$ cat config.mk
export PLATFORM = ihp-sg13g2
export DESIGN_NAME = uart_baud_gen_frac
export DESIGN_NICKNAME = d
export VERILOG_FILES = /design/src/rtl/uart_pkg.sv /design/src/rtl/baud_frac_div.sv /design/src/rtl/uart_baud_gen_frac.sv
export SDC_FILE = /design/constraint.sdc
export NUM_CORES = 1
export LEC_CHECK = 0
export BUFFER_PORTS_ARGS = -buffer_cell sg13g2_buf_1
export CAP_MARGIN = 20
export CELL_PAD_IN_SITES_DETAIL_PLACEMENT = 0
export CELL_PAD_IN_SITES_GLOBAL_PLACEMENT = 2
export CORE_MARGIN = 20
export CORE_UTILIZATION = 42
export CTS_CLUSTER_SIZE = 7
export DETAILED_ROUTE_END_ITERATION = 7
export PLACE_DENSITY = 0.81
export REMOVE_ABC_BUFFERS = 1
export SKIP_CTS_REPAIR_TIMING = 1
export SLEW_MARGIN = 0
export SYNTH_ARGS = -nofsm -noshare
export SYNTH_HDL_FRONTEND = slang
export SYNTH_SLANG_ARGS = --single-unit
$ cat constraint.sdc
create_clock -name clock_i -period 2.5 [get_ports clock_i]
set_input_delay 0.625 -clock clock_i [delete_from_list [all_inputs] [get_ports clock_i]]
set_output_delay 0.625 -clock clock_i [all_outputs]
set_load 0.005 [all_outputs]
$ cat src/rtl/uart_pkg.sv
// uart_pkg: shared defaults and divisor type for the UART baud tick generator.
package uart_pkg;
  localparam int UART_INT_W        = 16;
  localparam int UART_FRAC_W       = 4;
  localparam int UART_OVERSAMPLE   = 16;
  localparam int UART_DEF_DIV_INT  = 27;
  localparam int UART_DEF_DIV_FRAC = 2;
  typedef struct packed {
    logic [UART_INT_W-1:0]  div_int;
    logic [UART_FRAC_W-1:0] div_frac;
  } uart_div_t;
endpackage

$ cat src/rtl/baud_frac_div.sv
// baud_frac_div: integer+fractional period counter producing the raw oversample tick.
module baud_frac_div
  import uart_pkg::*;
#(
  parameter int INT_W  = UART_INT_W,
  parameter int FRAC_W = UART_FRAC_W
) (
  input  logic              clk_i,
  input  logic              rst_ni,
  input  logic              en_i,
  input  logic              clr_i,
  input  logic [INT_W-1:0]  div_int_i,
  input  logic [FRAC_W-1:0] div_frac_i,
  output logic              tick_o
);
  localparam int W = INT_W + 1;
  logic [W-1:0]      cnt_q, cnt_d, last;
  logic [INT_W-1:0]  dv;
  logic [FRAC_W-1:0] acc_q, acc_d;
  logic              ext_q, ext_d;
  logic [FRAC_W:0]   sum;
  always_comb begin
    dv     = (div_int_i == '0) ? INT_W'(1) : div_int_i;
    last   = W'(dv) + W'(ext_q) - W'(1);
    tick_o = en_i & ~clr_i & (cnt_q == last);
    sum    = {1'b0, acc_q} + {1'b0, div_frac_i};
    cnt_d  = clr_i ? '0 : tick_o ? '0 : en_i ? cnt_q + 1'b1 : cnt_q;
    {ext_d, acc_d} = clr_i ? '0 : tick_o ? sum : {ext_q, acc_q};
  end
  always_ff @(posedge clk_i or negedge rst_ni)
    if (!rst_ni) begin
      cnt_q <= '0;
      acc_q <= '0;
      ext_q <= 1'b0;
    end else begin
      cnt_q <= cnt_d;
      acc_q <= acc_d;
      ext_q <= ext_d;
    end
endmodule

$ cat src/rtl/uart_baud_gen_frac.sv
// uart_baud_gen_frac: programmable fractional baud generator with shadowed divisor and bit tick.
module uart_baud_gen_frac
  import uart_pkg::*;
#(
  parameter int INT_W        = UART_INT_W,
  parameter int FRAC_W       = UART_FRAC_W,
  parameter int OVERSAMPLE   = UART_OVERSAMPLE,
  parameter int DEF_DIV_INT  = UART_DEF_DIV_INT,
  parameter int DEF_DIV_FRAC = UART_DEF_DIV_FRAC
) (
  input  logic              clock_i,
  input  logic              reset_n_i,
  input  logic              enable_i,
  input  logic [INT_W-1:0]  div_int_i,
  input  logic [FRAC_W-1:0] div_frac_i,
  input  logic              div_load_i,
  input  logic              sync_clr_i,
  output logic              rx_tick_o,
  output logic              tx_tick_o,
  output logic              div_pending_o
);
  localparam int OS_W = $clog2(OVERSAMPLE);
  localparam int DW   = INT_W + FRAC_W;
  logic [DW-1:0]   shadow_q, shadow_d, active_q, active_d;
  logic            pending_q, pending_d, rx_q, tx_q;
  logic [OS_W-1:0] os_q, os_d;
  logic            raw, bit_end, apply;
  baud_frac_div #(.INT_W(INT_W), .FRAC_W(FRAC_W)) u_div (
    .clk_i     (clock_i),
    .rst_ni    (reset_n_i),
    .en_i      (enable_i),
    .clr_i     (sync_clr_i),
    .div_int_i (active_q[DW-1:FRAC_W]),
    .div_frac_i(active_q[FRAC_W-1:0]),
    .tick_o    (raw)
  );
  // Retune only on a bit boundary while running so no bit is ever split across divisors.
  always_comb begin
    bit_end   = raw & (os_q == OS_W'(OVERSAMPLE - 1));
    apply     = pending_q & ~sync_clr_i & (~enable_i | bit_end);
    shadow_d  = div_load_i ? {div_int_i, div_frac_i} : shadow_q;
    pending_d = div_load_i | (pending_q & ~apply);
    active_d  = apply ? shadow_q : active_q;
    os_d      = sync_clr_i ? '0 : raw ? os_q + 1'b1 : os_q;
  end
  always_ff @(posedge clock_i or negedge reset_n_i)
    if (!reset_n_i) begin
      shadow_q  <= '0;
      active_q  <= {INT_W'(DEF_DIV_INT), FRAC_W'(DEF_DIV_FRAC)};
      pending_q <= 1'b0;
      os_q      <= '0;
      rx_q      <= 1'b0;
      tx_q      <= 1'b0;
    end else begin
      shadow_q  <= shadow_d;
      active_q  <= active_d;
      pending_q <= pending_d;
      os_q      <= os_d;
      rx_q      <= raw;
      tx_q      <= bit_end;
    end
  assign rx_tick_o     = rx_q;
  assign tx_tick_o     = tx_q;
  assign div_pending_o = pending_q;
endmodule

Word level (Yosys, flattened, before mapping)
Cells that the tools add are included.

Flip-flop bits (word level): 69. Output and inout bits: 3. Input bits: 25. Word-level logic and storage cells: 38.

Multiplexer cells: 8. Add/sub/neg operators: 5. Bitwise gates (word level): 11. Reduce and logical (&&, ||, !) cells: 3. Equality and inequality tests: 2.

Operators with widths (count): 17-bit two-way mux (3); 16-bit by 1-bit adder with 17-bit output (1); 17-bit by 1-bit adder with 17-bit output (second input constant) (1); 17-bit == test (1); 17-bit by 1-bit subtractor with 17-bit output (second input constant) (1); 16-bit zero test (1); 16-bit two-way mux (1); 5-bit two-way mux (2); 4-bit two-way mux (2); 1-bit AND (6); 4-bit by 4-bit adder with 5-bit output (1); 4-bit by 1-bit adder with 4-bit output (second input constant) (1); 4-bit == test (second input constant) (1); 1-bit inverter (3); 3-bit nonzero test (1); 1-bit OR (2); 2-bit nonzero test (1).

Logic depth before layout (Yosys ltp)
Gate-level depths: netlist of the first run.

Word-level depth: 12. Gate-level depth with buffers: 12. Gate-level depth less buffers: 9.

Hierarchy
From an unflattened synthesis of the first run, not the netlist that was laid out.

Cell total of the unflattened synthesis: 377. Area, all modules: 6948.8 um^2.

By module, submodules not included: baud_frac_div (area an instance 3614.2 um^2, cells each 255, instances 1, seq. area each 1077.8 um^2); uart_baud_gen_frac (area an instance 3334.7 um^2, cells each 122, instances 1, seq. area each 2302.5 um^2).

Worst setup path before layout of the first run
OpenSTA, ideal clock, no wires.

Kind: input to register. From: input sync_clr_i. To: register active_q[16]. Setup time: 119 ps. Path buffers: 3. Cell stages on the path: 10. Path slack: 526 ps. Data required time: 2381 ps. Arrival time: 1855 ps. Path through: buf_1 nor4_1 o21ai_1 or4_1 or4_1 buf_4 inv_4 a22oi_1 buf_4 mux2_1.

Cells in the longest elaborated chain, start to end: 6. Elaborated cells on any way between the ends: 7. Classes of those cells: 7 x bitwise.

Ends and longest elaborated chain: start, declared (line uart_baud_gen_frac.sv:17) `input logic sync_clr_i,`; 1-bit inverter (line baud_frac_div.sv:25) `tick_o = en_i & ~clr_i & (cnt_q == last);`; 1-bit AND (2 in series) (line baud_frac_div.sv:25); net raw (line uart_baud_gen_frac.sv:27) `logic raw, bit_end, apply;`; 1-bit AND (line uart_baud_gen_frac.sv:39) `bit_end = raw & (os_q == OS_W'(OVERSAMPLE - 1));`; 1-bit OR (line uart_baud_gen_frac.sv:40) `apply = pending_q & ~sync_clr_i & (~enable_i | bit_end);`; 1-bit AND (line uart_baud_gen_frac.sv:40); end signal, assigned (line uart_baud_gen_frac.sv:49) `active_q <= {INT_W'(DEF_DIV_INT), FRAC_W'(DEF_DIV_FRAC)};`; end signal, assigned (line uart_baud_gen_frac.sv:56) `active_q <= active_d;`; end, declared (line uart_baud_gen_frac.sv:24) `logic [DW-1:0] shadow_q, shadow_d, active_q, active_d;`.

The timed path passes the listed nets, and every way through them passes these cells. A chain may end at the register's enable or synchronous reset.

Worst setup path after layout of the first run
From: register active_q[8]. To: register active_q[14].

Cells in the longest elaborated chain, start to end: 9.

Ends and longest elaborated chain: 16-bit zero test (line baud_frac_div.sv:23) `dv = (div_int_i == '0) ? INT_W'(1) : div_int_i;`; 16-bit two-way mux * (line baud_frac_div.sv:23); 16-bit by 1-bit adder with 17-bit output * (line baud_frac_div.sv:24) `last = W'(dv) + W'(ext_q) - W'(1);`; 17-bit by 1-bit subtractor with 17-bit output * (line baud_frac_div.sv:24); 17-bit == test * (line baud_frac_div.sv:25); 1-bit AND * (line baud_frac_div.sv:25); net raw (line uart_baud_gen_frac.sv:27); 1-bit AND * (line uart_baud_gen_frac.sv:39); 1-bit OR * (line uart_baud_gen_frac.sv:40); 1-bit AND * (line uart_baud_gen_frac.sv:40).

The timed path passes the listed nets; every way through them passes the cells marked *.

==> results of run 1 <==
-- path summary, 6_finish.rpt --
check,endpoint,slack (ns)
min in group asynchronous,shadow_q[2],0.57
hold reg to reg,shadow_q[8],0.30
max in group asynchronous,u_div.cnt_q[16],1.38
setup reg to reg,active_q[14],0.27
setup / recovery,active_q[14],0.27
hold / removal,shadow_q[8],0.30
-- final cells by class --
cell class / count / area [um2]
Inverter: 16 / 92.53
Clock inverter: 11 / 59.88
Fill cell: 888 / 7775
Timing Repair Buffer: 55 / 440.9
Sequential cell: 69 / 3380
Clock buffer: 17 / 391.9
Multi-Input combinational cell: 267 / 3072
-- synth_stat cells --
| cell type | number |
|---|---|
| dfrbpq_1 | 69 |
| mux2_1 | 41 |
| nor2_1 | 41 |
| nand2_1 | 26 |
| xnor2_1 | 20 |
| o21ai_1 | 18 |
| inv_1 | 15 |
| xor2_1 | 15 |
| a21oi_1 | 11 |
| nand3_1 | 10 |
| nor2b_1 | 9 |
| buf_1 | 8 |
| nor3_1 | 8 |
| nor4_1 | 7 |
| or3_1 | 7 |
| or4_1 | 7 |
| and2_1 | 6 |
| nand2b_1 | 6 |
| nand4_1 | 6 |
| and3_1 | 5 |
| and4_1 | 5 |
| a221oi_1 | 4 |
| a22oi_1 | 4 |
| buf_4 | 4 |
| a21o_1 | 3 |
| nand3b_1 | 3 |
| or2_1 | 3 |
| nor4_2 | 2 |
| buf_2 | 1 |
| inv_4 | 1 |
-- report_power, final --
group	internal (mW)	switching, mW
sequential	1.61	0.0818
combinational	0.153	0.142
clock	0.495	0.319
total	2.26	0.542
-- worst register-to-register path, stage delays in order (launching register included) --
cell      delay (ns)
dfrbpq_1        0.27
nand2b_1        0.16
nor4_2          0.33
nand3_1         0.15
a221oi_1        0.25
or4_1           0.15
or4_1           0.13
inv_4           0.05
a22oi_1         0.22
buf_8           0.16
buf_8           0.09
mux2_1          0.16
-- cells by family (layout without fill, tap and decap cells) --
kind of cell	Yosys count	count (layout)	share of synthesized area, %
AO/OA/AOI/OAI	40	40	6.037
XOR/XNOR	35	35	7.617
buffers and inverters	29	99	3.264
flip-flops	69	69	50.68
multiplexers	41	41	11.15
AND/OR/NAND/NOR	151	151	21.25
-- flip-flops by register name (all words and copies together), names as in the netlist --
name,cells
shadow_q,20
u_div.ext_q,1
active_q,20
rx_tick_o,1
div_pending_o,1
os_q,4
tx_tick_o,1
u_div.acc_q,4
u_div.cnt_q,17
-- stage by stage --
step           utilization, %  power (mW)  hold WS, ns
5_1_grt                 48.89       2.910       0.3179
4_1_cts                 48.75       2.819       0.3044
2_1_floorplan               -       1.894       0.2770
6_report                48.89       2.802       0.2999
3_3_place_gp            45.78       1.996       0.2933
3_5_place_dp            45.78       2.001       0.2959
-- metal layers --
metal   global-route usage [%]  share of wire [%]  vias to the layer above
Metal3                   9.370                 48                       17
Metal4                       0               0.96                        0
Metal5                       0                  0                        -
Metal2                   13.69                 51                     1158
Metal1                       -                  -                     1456
-- placed cells by master, fill, tap and decap left out, drive strengths merged, types with 7 or more instances in the layout --
cell type   n
o21ai      18
inv        27
buf        72
a21oi      11
xor2       15
nor2b       9
nor4        9
nor3        8
xnor2      20
mux2       41
dfrbpq     69
nor2       41
or3         7
nand3      10
nand2      26
or4         7
==> flow_metrics.env, run 1 <==
export IMPL_first_iter_violations=151
export IMPL_cp_max_fo=8
export IMPL_hp_class="reg2reg"
export IMPL_die_height_um=166.0
export IMPL_r2r_start="active_q[8]"
export IMPL_setup_viol=0
export IMPL_min_period_ns=2.225
export IMPL_cts_sinks=69
export IMPL_yosysTopAreaCellShare_pct=50.68
export IMPL_ys_ff_latch=69
export IMPL_synth_area_per_cell_um2=18.27
export IMPL_wl_metal3_um=5054
export IMPL_fin_ws_ns=0.2749
export IMPL_vias=2631
export IMPL_grt_pass1_vias=2777
export IMPL_rsz0062_at_grt="false"
export IMPL_clk_latency_ns=0.34
export IMPL_cts_htree_levels=4
export IMPL_ant_nets=0
export IMPL_finalNetCount=451
export IMPL_grt_pass1_wl_um=17850
export IMPL_synth_area_um2=6670
export IMPL_clockRootBuffer="buf_4"
export IMPL_hold_viol=0
export IMPL_drv_slew=0
export IMPL_min_from="shadow_q[8]"
export IMPL_dpl_hpwl_um=8334
export IMPL_critical_path_top_delay_family="simple AND/OR/NAND/NOR gates"
export IMPL_clk_pin_slew_ns=0.03
export IMPL_stdcell_area_um2=7437
export IMPL_synthCells=365
export IMPL_antenna_found_initial=0
export IMPL_fin_setup_tns_ns=0
export IMPL_rows=32
export IMPL_die_w_um=166.0
export IMPL_clock_path_buffers=2
export IMPL_crit_path_end_kind="register"
export IMPL_num_tap_cells=0
export IMPL_skew_ns=0.009866
export IMPL_grt_total_usage_pct=5.644
export IMPL_layout_drive_gt1_share_pct=5.517
export IMPL_io_buffer_count=27
export IMPL_placed_area_um2=6964
export IMPL_worstSetupPathType="reg2reg"
export IMPL_syn_to_final_growth_pct=11.51
export IMPL_worst_pin_slew_ns=0.3377
export IMPL_grt_max_degree=17
export IMPL_slowest_stage="nor4_2"
export IMPL_place_ws_ns=0.1739
export IMPL_drt_pre_antenna_iters=4
export IMPL_leakagePower_nw=519.3
export IMPL_cts_made_buffers=17
export IMPL_critPathBufInv=3
export IMPL_vias_per_cell=6.048
export IMPL_cpPeakStageDelay_ns=0.32
export IMPL_required_ns=2.71
export IMPL_cp_depth=11
export IMPL_ys_warn_count=1
export IMPL_post_route_period_util_pct=89.00
export IMPL_path_cells="nand2b_1, nor4_2, nand3_1, a221oi_1, or4_1, or4_1, inv_4, a22oi_1, buf_8, buf_8, mux2_1"
export IMPL_critical_path_startpoint="active_q[8]"
export IMPL_max_slew_margin_rel_pct=86.53
export IMPL_min_path_cells=2
export IMPL_drc=0
export IMPL_seq_area_frac_synth_pct=50.68
export IMPL_dp_cells=405
export IMPL_wl_per_cell_um=24.38
export IMPL_wl_um=10610
export IMPL_coreArea_um2=15210
export IMPL_p_per_area_nw_per_um2=376.7
export IMPL_peakVddDrop_v=0.007780
export IMPL_fin_cells=435
export IMPL_fanout_violations=1
export IMPL_pin_count=28
export IMPL_maxCapViolCount=0
export IMPL_violations="max-fanout violations"
export IMPL_synthTopCellsByArea="dfrbpq_1 (51%), mux2_1 (11%), nor2_1 (4.5%)"
export IMPL_grt_overflow_total=0
export IMPL_place_gp_congestion=0.4821
export IMPL_r2r_cells=11
export IMPL_initial_core_util_pct=43.85
export IMPL_metal2_length_um=5451
export IMPL_yosysTopAreaCell="dfrbpq_1"
export IMPL_die_area_um2=27560
export IMPL_antenna_cells=0
export IMPL_max_freq_mhz=449.4
export IMPL_status="complete, but fails checks"
export IMPL_cts_tree="built"
export IMPL_synth_cell_types=30
export IMPL_cp_arrival_ns=2.44
export IMPL_wl_metal4_um=102
export IMPL_worstSetupStartpointType="register"
Note: power is estimated with default switching activity, not from simulation.
==> run 2: changes to the inputs <==
==> constraint.sdc (replaced) <==
create_clock -name clock_i -period 2.5 [get_ports clock_i]
set_input_delay 0.75 -clock clock_i [delete_from_list [all_inputs] [get_ports clock_i]]
set_output_delay 0.75 -clock clock_i [all_outputs]
set_load 0.005 [all_outputs]
==> flow_metrics.env, run 2 (synthesis gave the netlist of run 1 again) <==
export IMPL_drt_pre_antenna_iters=4
export IMPL_fillers=890
export IMPL_clock_path_buffers=2
export IMPL_grt_pass1_vias=2791
export IMPL_vias_per_cell=6.110
export IMPL_die_w_um=166.0
export IMPL_place_gp_congestion=0.4787
export IMPL_syn_to_final_growth_pct=11.04
export IMPL_cp_arrival_ns=2.52
export IMPL_die_height_um=166.0
export IMPL_reg_largest_list="active_q (20), shadow_q (20), u_div.cnt_q (17)"
export IMPL_vias=2658
export IMPL_maxCapViolCount=0
export IMPL_antenna_cells=0
export IMPL_first_iter_violations=70
export IMPL_leakagePower_nw=520.8
export IMPL_drc=0
export IMPL_r2r_start="active_q[13]"
export IMPL_drv_slew=0
export IMPL_rows=32
export IMPL_layout_common_cells="dfrbpq_1 (69), buf_1 (49), nor2_1 (41), mux2_1 (41)"
export IMPL_skew_ns=0.002946
export IMPL_cts_htree_levels=4
export IMPL_critical_path_startpoint="active_q[13]"
export IMPL_worstSetupPathType="reg2reg"
export IMPL_rsz0062_at_grt="false"
export IMPL_coreArea_um2=15210
export IMPL_cts_tree="built"
export IMPL_ant_nets=0
export IMPL_num_tap_cells=0
export IMPL_clk_pin_slew_ns=0.03
export IMPL_setup_viol=0
export IMPL_max_freq_mhz=433.0
export IMPL_clockRootBuffer="buf_4"
export IMPL_stdcell_area_um2=7406
export IMPL_layout_commonest_cell="dfrbpq_1"
export IMPL_antenna_found_initial=0
export IMPL_hp_class="reg2reg"
export IMPL_cts_made_buffers=17
export IMPL_die_area_um2=27560
export IMPL_grt_overflow_total=0
export IMPL_pin_count=28
export IMPL_p_per_area_nw_per_um2=378.0
export IMPL_wl_per_cell_um=25.05
export IMPL_peakVddDrop_v=0.005118
export IMPL_worstSetupStartpointType="register"
export IMPL_clk_latency_ns=0.33
export IMPL_wl_um=10900
export IMPL_initial_core_util_pct=43.85
export IMPL_violations="max-fanout violations"
export IMPL_required_ns=2.71
export IMPL_layout_drive_gt1_share_pct=5.977
export IMPL_fin_setup_tns_ns=0
export IMPL_max_slew_margin_rel_pct=87.72
export IMPL_status="complete, but fails checks"
export IMPL_fanout_violations=1
export IMPL_post_route_period_util_pct=92.37
export IMPL_cts_sinks=69
export IMPL_hold_viol=0
export IMPL_cp_max_fo=8
export IMPL_min_period_ns=2.309
export IMPL_grt_max_degree=17
export IMPL_worst_pin_slew_ns=0.3079
export IMPL_finalNetCount=451
export IMPL_min_from="shadow_q[7]"
export IMPL_dpl_hpwl_um=8322
export IMPL_io_buffer_count=27
export IMPL_placed_area_um2=6938
export IMPL_grt_pass1_wl_um=17830
export IMPL_crit_path_end_kind="register"
export IMPL_grt_total_usage_pct=5.644
run 2: changes by cell type in the layout (fill, tap and decap cells not counted):
cell	previous run	this run
buf_4	2	1
buf_8	18	16
buf_1	51	49
buf_2	1	6
run 2: routing by layer:
layer   GRT usage, %  routed length, um
Metal5             0                  0
Metal2         13.79               5781
Metal4             0                123
Metal3         9.296               4993
run 2: worst max-delay path, stage by stage (launching register included):
cell      delay, ns
dfrbpq_1       0.22
nor4_1         0.28
nand3_1        0.29
buf_2          0.15
or4_1          0.18
a21o_1         0.13
and2_1         0.09
or4_1          0.26
inv_4          0.06
a22oi_1        0.18
buf_2          0.20
mux2_1         0.15
run 2: through the flow:
| step | instances | util (%) | setup slack, ns | hold slack, ns | power [mW] |
|---|---|---|---|---|---|
| 2_1_floorplan | 352 | - | 0.06078 | 0.2770 | 1.894 |
| 3_3_place_gp | 405 | 45.61 | 0.1614 | 0.2954 | 1.991 |
| 3_5_place_dp | 405 | 45.61 | 0.1008 | 0.2963 | 1.998 |
| 4_1_cts | 433 | 48.58 | 0.1158 | 0.3081 | 2.821 |
| 5_1_grt | 435 | 48.69 | 0.02534 | 0.3204 | 2.909 |
| 6_report | 435 | 48.69 | 0.1907 | 0.3014 | 2.799 |
run 2: cell type report:
type	instances	area (um2)	share of cell area (%)
clock inverters	11	59.88	0.8084
multi-input cells	267	3072	41.47
inverters	16	92.53	1.249
clock buffers	17	391.9	5.292
repair buffers	55	410.1	5.536
flip-flops and latches	69	3380	45.64
run 2: final timing paths:
path                                   to  slack [ns]  cells after the start
setup / recovery             active_q[11]        0.19                     11
hold / removal                shadow_q[7]        0.30                      2
setup reg to reg             active_q[11]        0.19                     11
hold reg to reg               shadow_q[7]        0.30                      2
max in group asynchronous  u_div.cnt_q[5]        1.28                      3
min in group asynchronous  u_div.acc_q[3]        0.73                      1
run 2: report_power, final:
group,switching [mW],total (mW),internal (mW)
Combinational,0.143,0.294,0.151
Clock,0.320,0.815,0.495
Sequential,0.0794,1.69,1.61
Total,0.543,2.80,2.26
==> run 3: changes to the inputs <==
--- a/config.mk
+++ b/config.mk
@@ -7,13 +7,13 @@
 export LEC_CHECK = 0
 export BUFFER_PORTS_ARGS = -buffer_cell sg13g2_buf_1
 export CAP_MARGIN = 20
-export CELL_PAD_IN_SITES_DETAIL_PLACEMENT = 0
-export CELL_PAD_IN_SITES_GLOBAL_PLACEMENT = 2
+export CELL_PAD_IN_SITES_DETAIL_PLACEMENT = 1
+export CELL_PAD_IN_SITES_GLOBAL_PLACEMENT = 1
 export CORE_MARGIN = 20
-export CORE_UTILIZATION = 42
+export CORE_UTILIZATION = 49
 export CTS_CLUSTER_SIZE = 7
 export DETAILED_ROUTE_END_ITERATION = 7
-export PLACE_DENSITY = 0.81
+export PLACE_DENSITY = 0.8
 export REMOVE_ABC_BUFFERS = 1
 export SKIP_CTS_REPAIR_TIMING = 1
 export SLEW_MARGIN = 0
==> flow_metrics.env, run 3 (synthesis gave the netlist of run 1 again) <==
export IMPL_status="complete, but fails checks"
export IMPL_violations="max-fanout violations"
export IMPL_clockRootBuffer="buf_4"
export IMPL_antenna_cells=0
export IMPL_pin_count=28
export IMPL_vias_per_cell=6.267
export IMPL_wl_um=11620
export IMPL_required_ns=2.72
export IMPL_cp_arrival_ns=2.49
export IMPL_peakVddDrop_v=0.007272
export IMPL_clkPwrFrac_pct=29.0
export IMPL_busiest_layer="Metal2"
export IMPL_critPathBufInv=3
export IMPL_gr_usage_metal3_pct=10.64
export IMPL_drc=0
export IMPL_holdWs_ns=0.3055
export IMPL_hold_viol=0
export IMPL_post_route_period_util_pct=90.96
export IMPL_maxCapViolCount=0
export IMPL_cts_htree_levels=4
export IMPL_layout_common_cells="dfrbpq_1 (69), buf_1 (55), nor2_1 (41), mux2_1 (41)"
export IMPL_clock_path_buffers=2
export IMPL_rsz0062_at_grt="false"
export IMPL_crit_path_end_kind="register"
export IMPL_cts_sinks=69
export IMPL_die_area_um2=24550
export IMPL_dpl_hpwl_um=8854
export IMPL_place_gp_congestion=0.4951
export IMPL_clk_pin_slew_ns=0.03
export IMPL_path_cells="nand3b_1, buf_1, nand2b_1, nor4_1, xnor2_1, or4_1, or4_1, inv_4, a22oi_1, buf_1, mux2_1"
export IMPL_die_height_um=156.7
export IMPL_grt_overflow_total=0
export IMPL_fanout_violations=1
export IMPL_wl_metal4_um=378
export IMPL_ant_nets=0
export IMPL_metal4_usage_pct=0
export IMPL_finalNetCount=454
export IMPL_antenna_found_initial=0
export IMPL_internal_power_mw=2.257
export IMPL_critical_path_top_delay_family="simple AND/OR/NAND/NOR gates"
export IMPL_grt_pass1_wl_um=18690
export IMPL_layout_commonest_cell="dfrbpq_1"
export IMPL_r2r_setup_slack_ns=0.23
export IMPL_syn_to_final_growth_pct=11.51
export IMPL_leakagePower_nw=351.4
export IMPL_drv_slew=0
export IMPL_max_slew_margin_rel_pct=89.00
export IMPL_p_seq_share_pct=60.3
export IMPL_clk_latency_ns=0.34
export IMPL_num_tap_cells=0
export IMPL_worstSetupStartpointType="register"
export IMPL_drt_pre_antenna_iters=4
export IMPL_combPwrFrac_pct=10.8
export IMPL_fin_setup_tns_ns=0
export IMPL_wl_metal3_um=4979
export IMPL_layout_drive_gt1_share_pct=5.251
export IMPL_slowest_stage="dfrbpq_1"
export IMPL_io_buffer_count=27
export IMPL_first_iter_violations=120
export IMPL_worst_pin_slew_ns=0.2759
export IMPL_hp_class="reg2reg"
export IMPL_p_per_area_nw_per_um2=377.4
export IMPL_rows=30
export IMPL_vias=2745
export IMPL_grtUsagemetal2_pct=17.65
export IMPL_power_total_mw=2.807
export IMPL_skew_ns=0.003827
export IMPL_fin_util_pct=56.46
export IMPL_initial_core_util_pct=50.63
export IMPL_setup_viol=0
export IMPL_switching_share_pct=19.57
export IMPL_die_w_um=156.7
export IMPL_grt_max_degree=17
export IMPL_grt_total_usage_pct=6.868
export IMPL_cts_made_buffers=17
export IMPL_metal2_length_um=6264
export IMPL_grt_pass1_vias=2876
export IMPL_p_sw_mw=0.5492
export IMPL_coreArea_um2=13170
export IMPL_cts_tree="built"
export IMPL_reg_largest_list="active_q (20), shadow_q (20), u_div.cnt_q (17)"
export IMPL_worstSetupPathType="reg2reg"
export IMPL_min_period_ns=2.274
export IMPL_wl_per_cell_um=26.54
export IMPL_cpPeakStageDelay_ns=0.25
export IMPL_max_freq_mhz=439.7
export IMPL_cp_max_fo=7
-- run 3: per-stage QoR --
stage / instances / area (um2) / setup WS [ns]
2_1_floorplan: 352 / 6545 / 0.06078
3_3_place_gp: 406 / 6938 / 0.2431
3_5_place_dp: 406 / 6938 / 0.1548
4_1_cts: 434 / 7390 / 0.1215
5_1_grt: 438 / 7437 / 0.03537
6_report: 438 / 7437 / 0.2259
-- run 3: power by group through the flow --
stage / registers (mW) / logic (mW) / clock network, mW
3_3_place_gp: 1.70 / 0.284 / 0
6_report: 1.69 / 0.302 / 0.813
5_1_grt: 1.70 / 0.333 / 0.873
3_5_place_dp: 1.71 / 0.297 / 0
2_1_floorplan: 1.68 / 0.216 / 0
4_1_cts: 1.69 / 0.300 / 0.827
-- run 3: metal layers --
layer   part of all wire [%]  vias up
Metal1                     -     1471
Metal3                    43       49
Metal2                    54     1225
Metal4                   3.3        0
Metal5                     0        -
-- run 3: worst register-to-register path, stage by stage (launching register included) --
cell      delay, ns
dfrbpq_1       0.25
nand3b_1       0.17
buf_1          0.16
nand2b_1       0.17
nor4_1         0.22
xnor2_1        0.14
or4_1          0.23
or4_1          0.23
inv_4          0.06
a22oi_1        0.13
buf_1          0.21
mux2_1         0.18
-- run 3: worst paths after layout --
| kind | depth (start not counted) | endpoint | from |
|---|---|---|---|
| hold / removal | 2 | shadow_q[7] | shadow_q[7] |
| min in group asynchronous | 1 | active_q[7] | reset_n_i |
| hold reg to reg | 2 | shadow_q[7] | shadow_q[7] |
| max in group asynchronous | 3 | shadow_q[15] | reset_n_i |
| setup / recovery | 11 | active_q[11] | active_q[5] |
| setup reg to reg | 11 | active_q[11] | active_q[5] |
-- run 3: cell type report --
class / count / area [um2]
fill: 858 / 5735
inverter: 16 / 92.53
clock inverter: 11 / 59.88
clock buffer: 17 / 391.9
multi-input combinational: 267 / 3072
sequential: 69 / 3380
timing repair buffer: 58 / 440.9
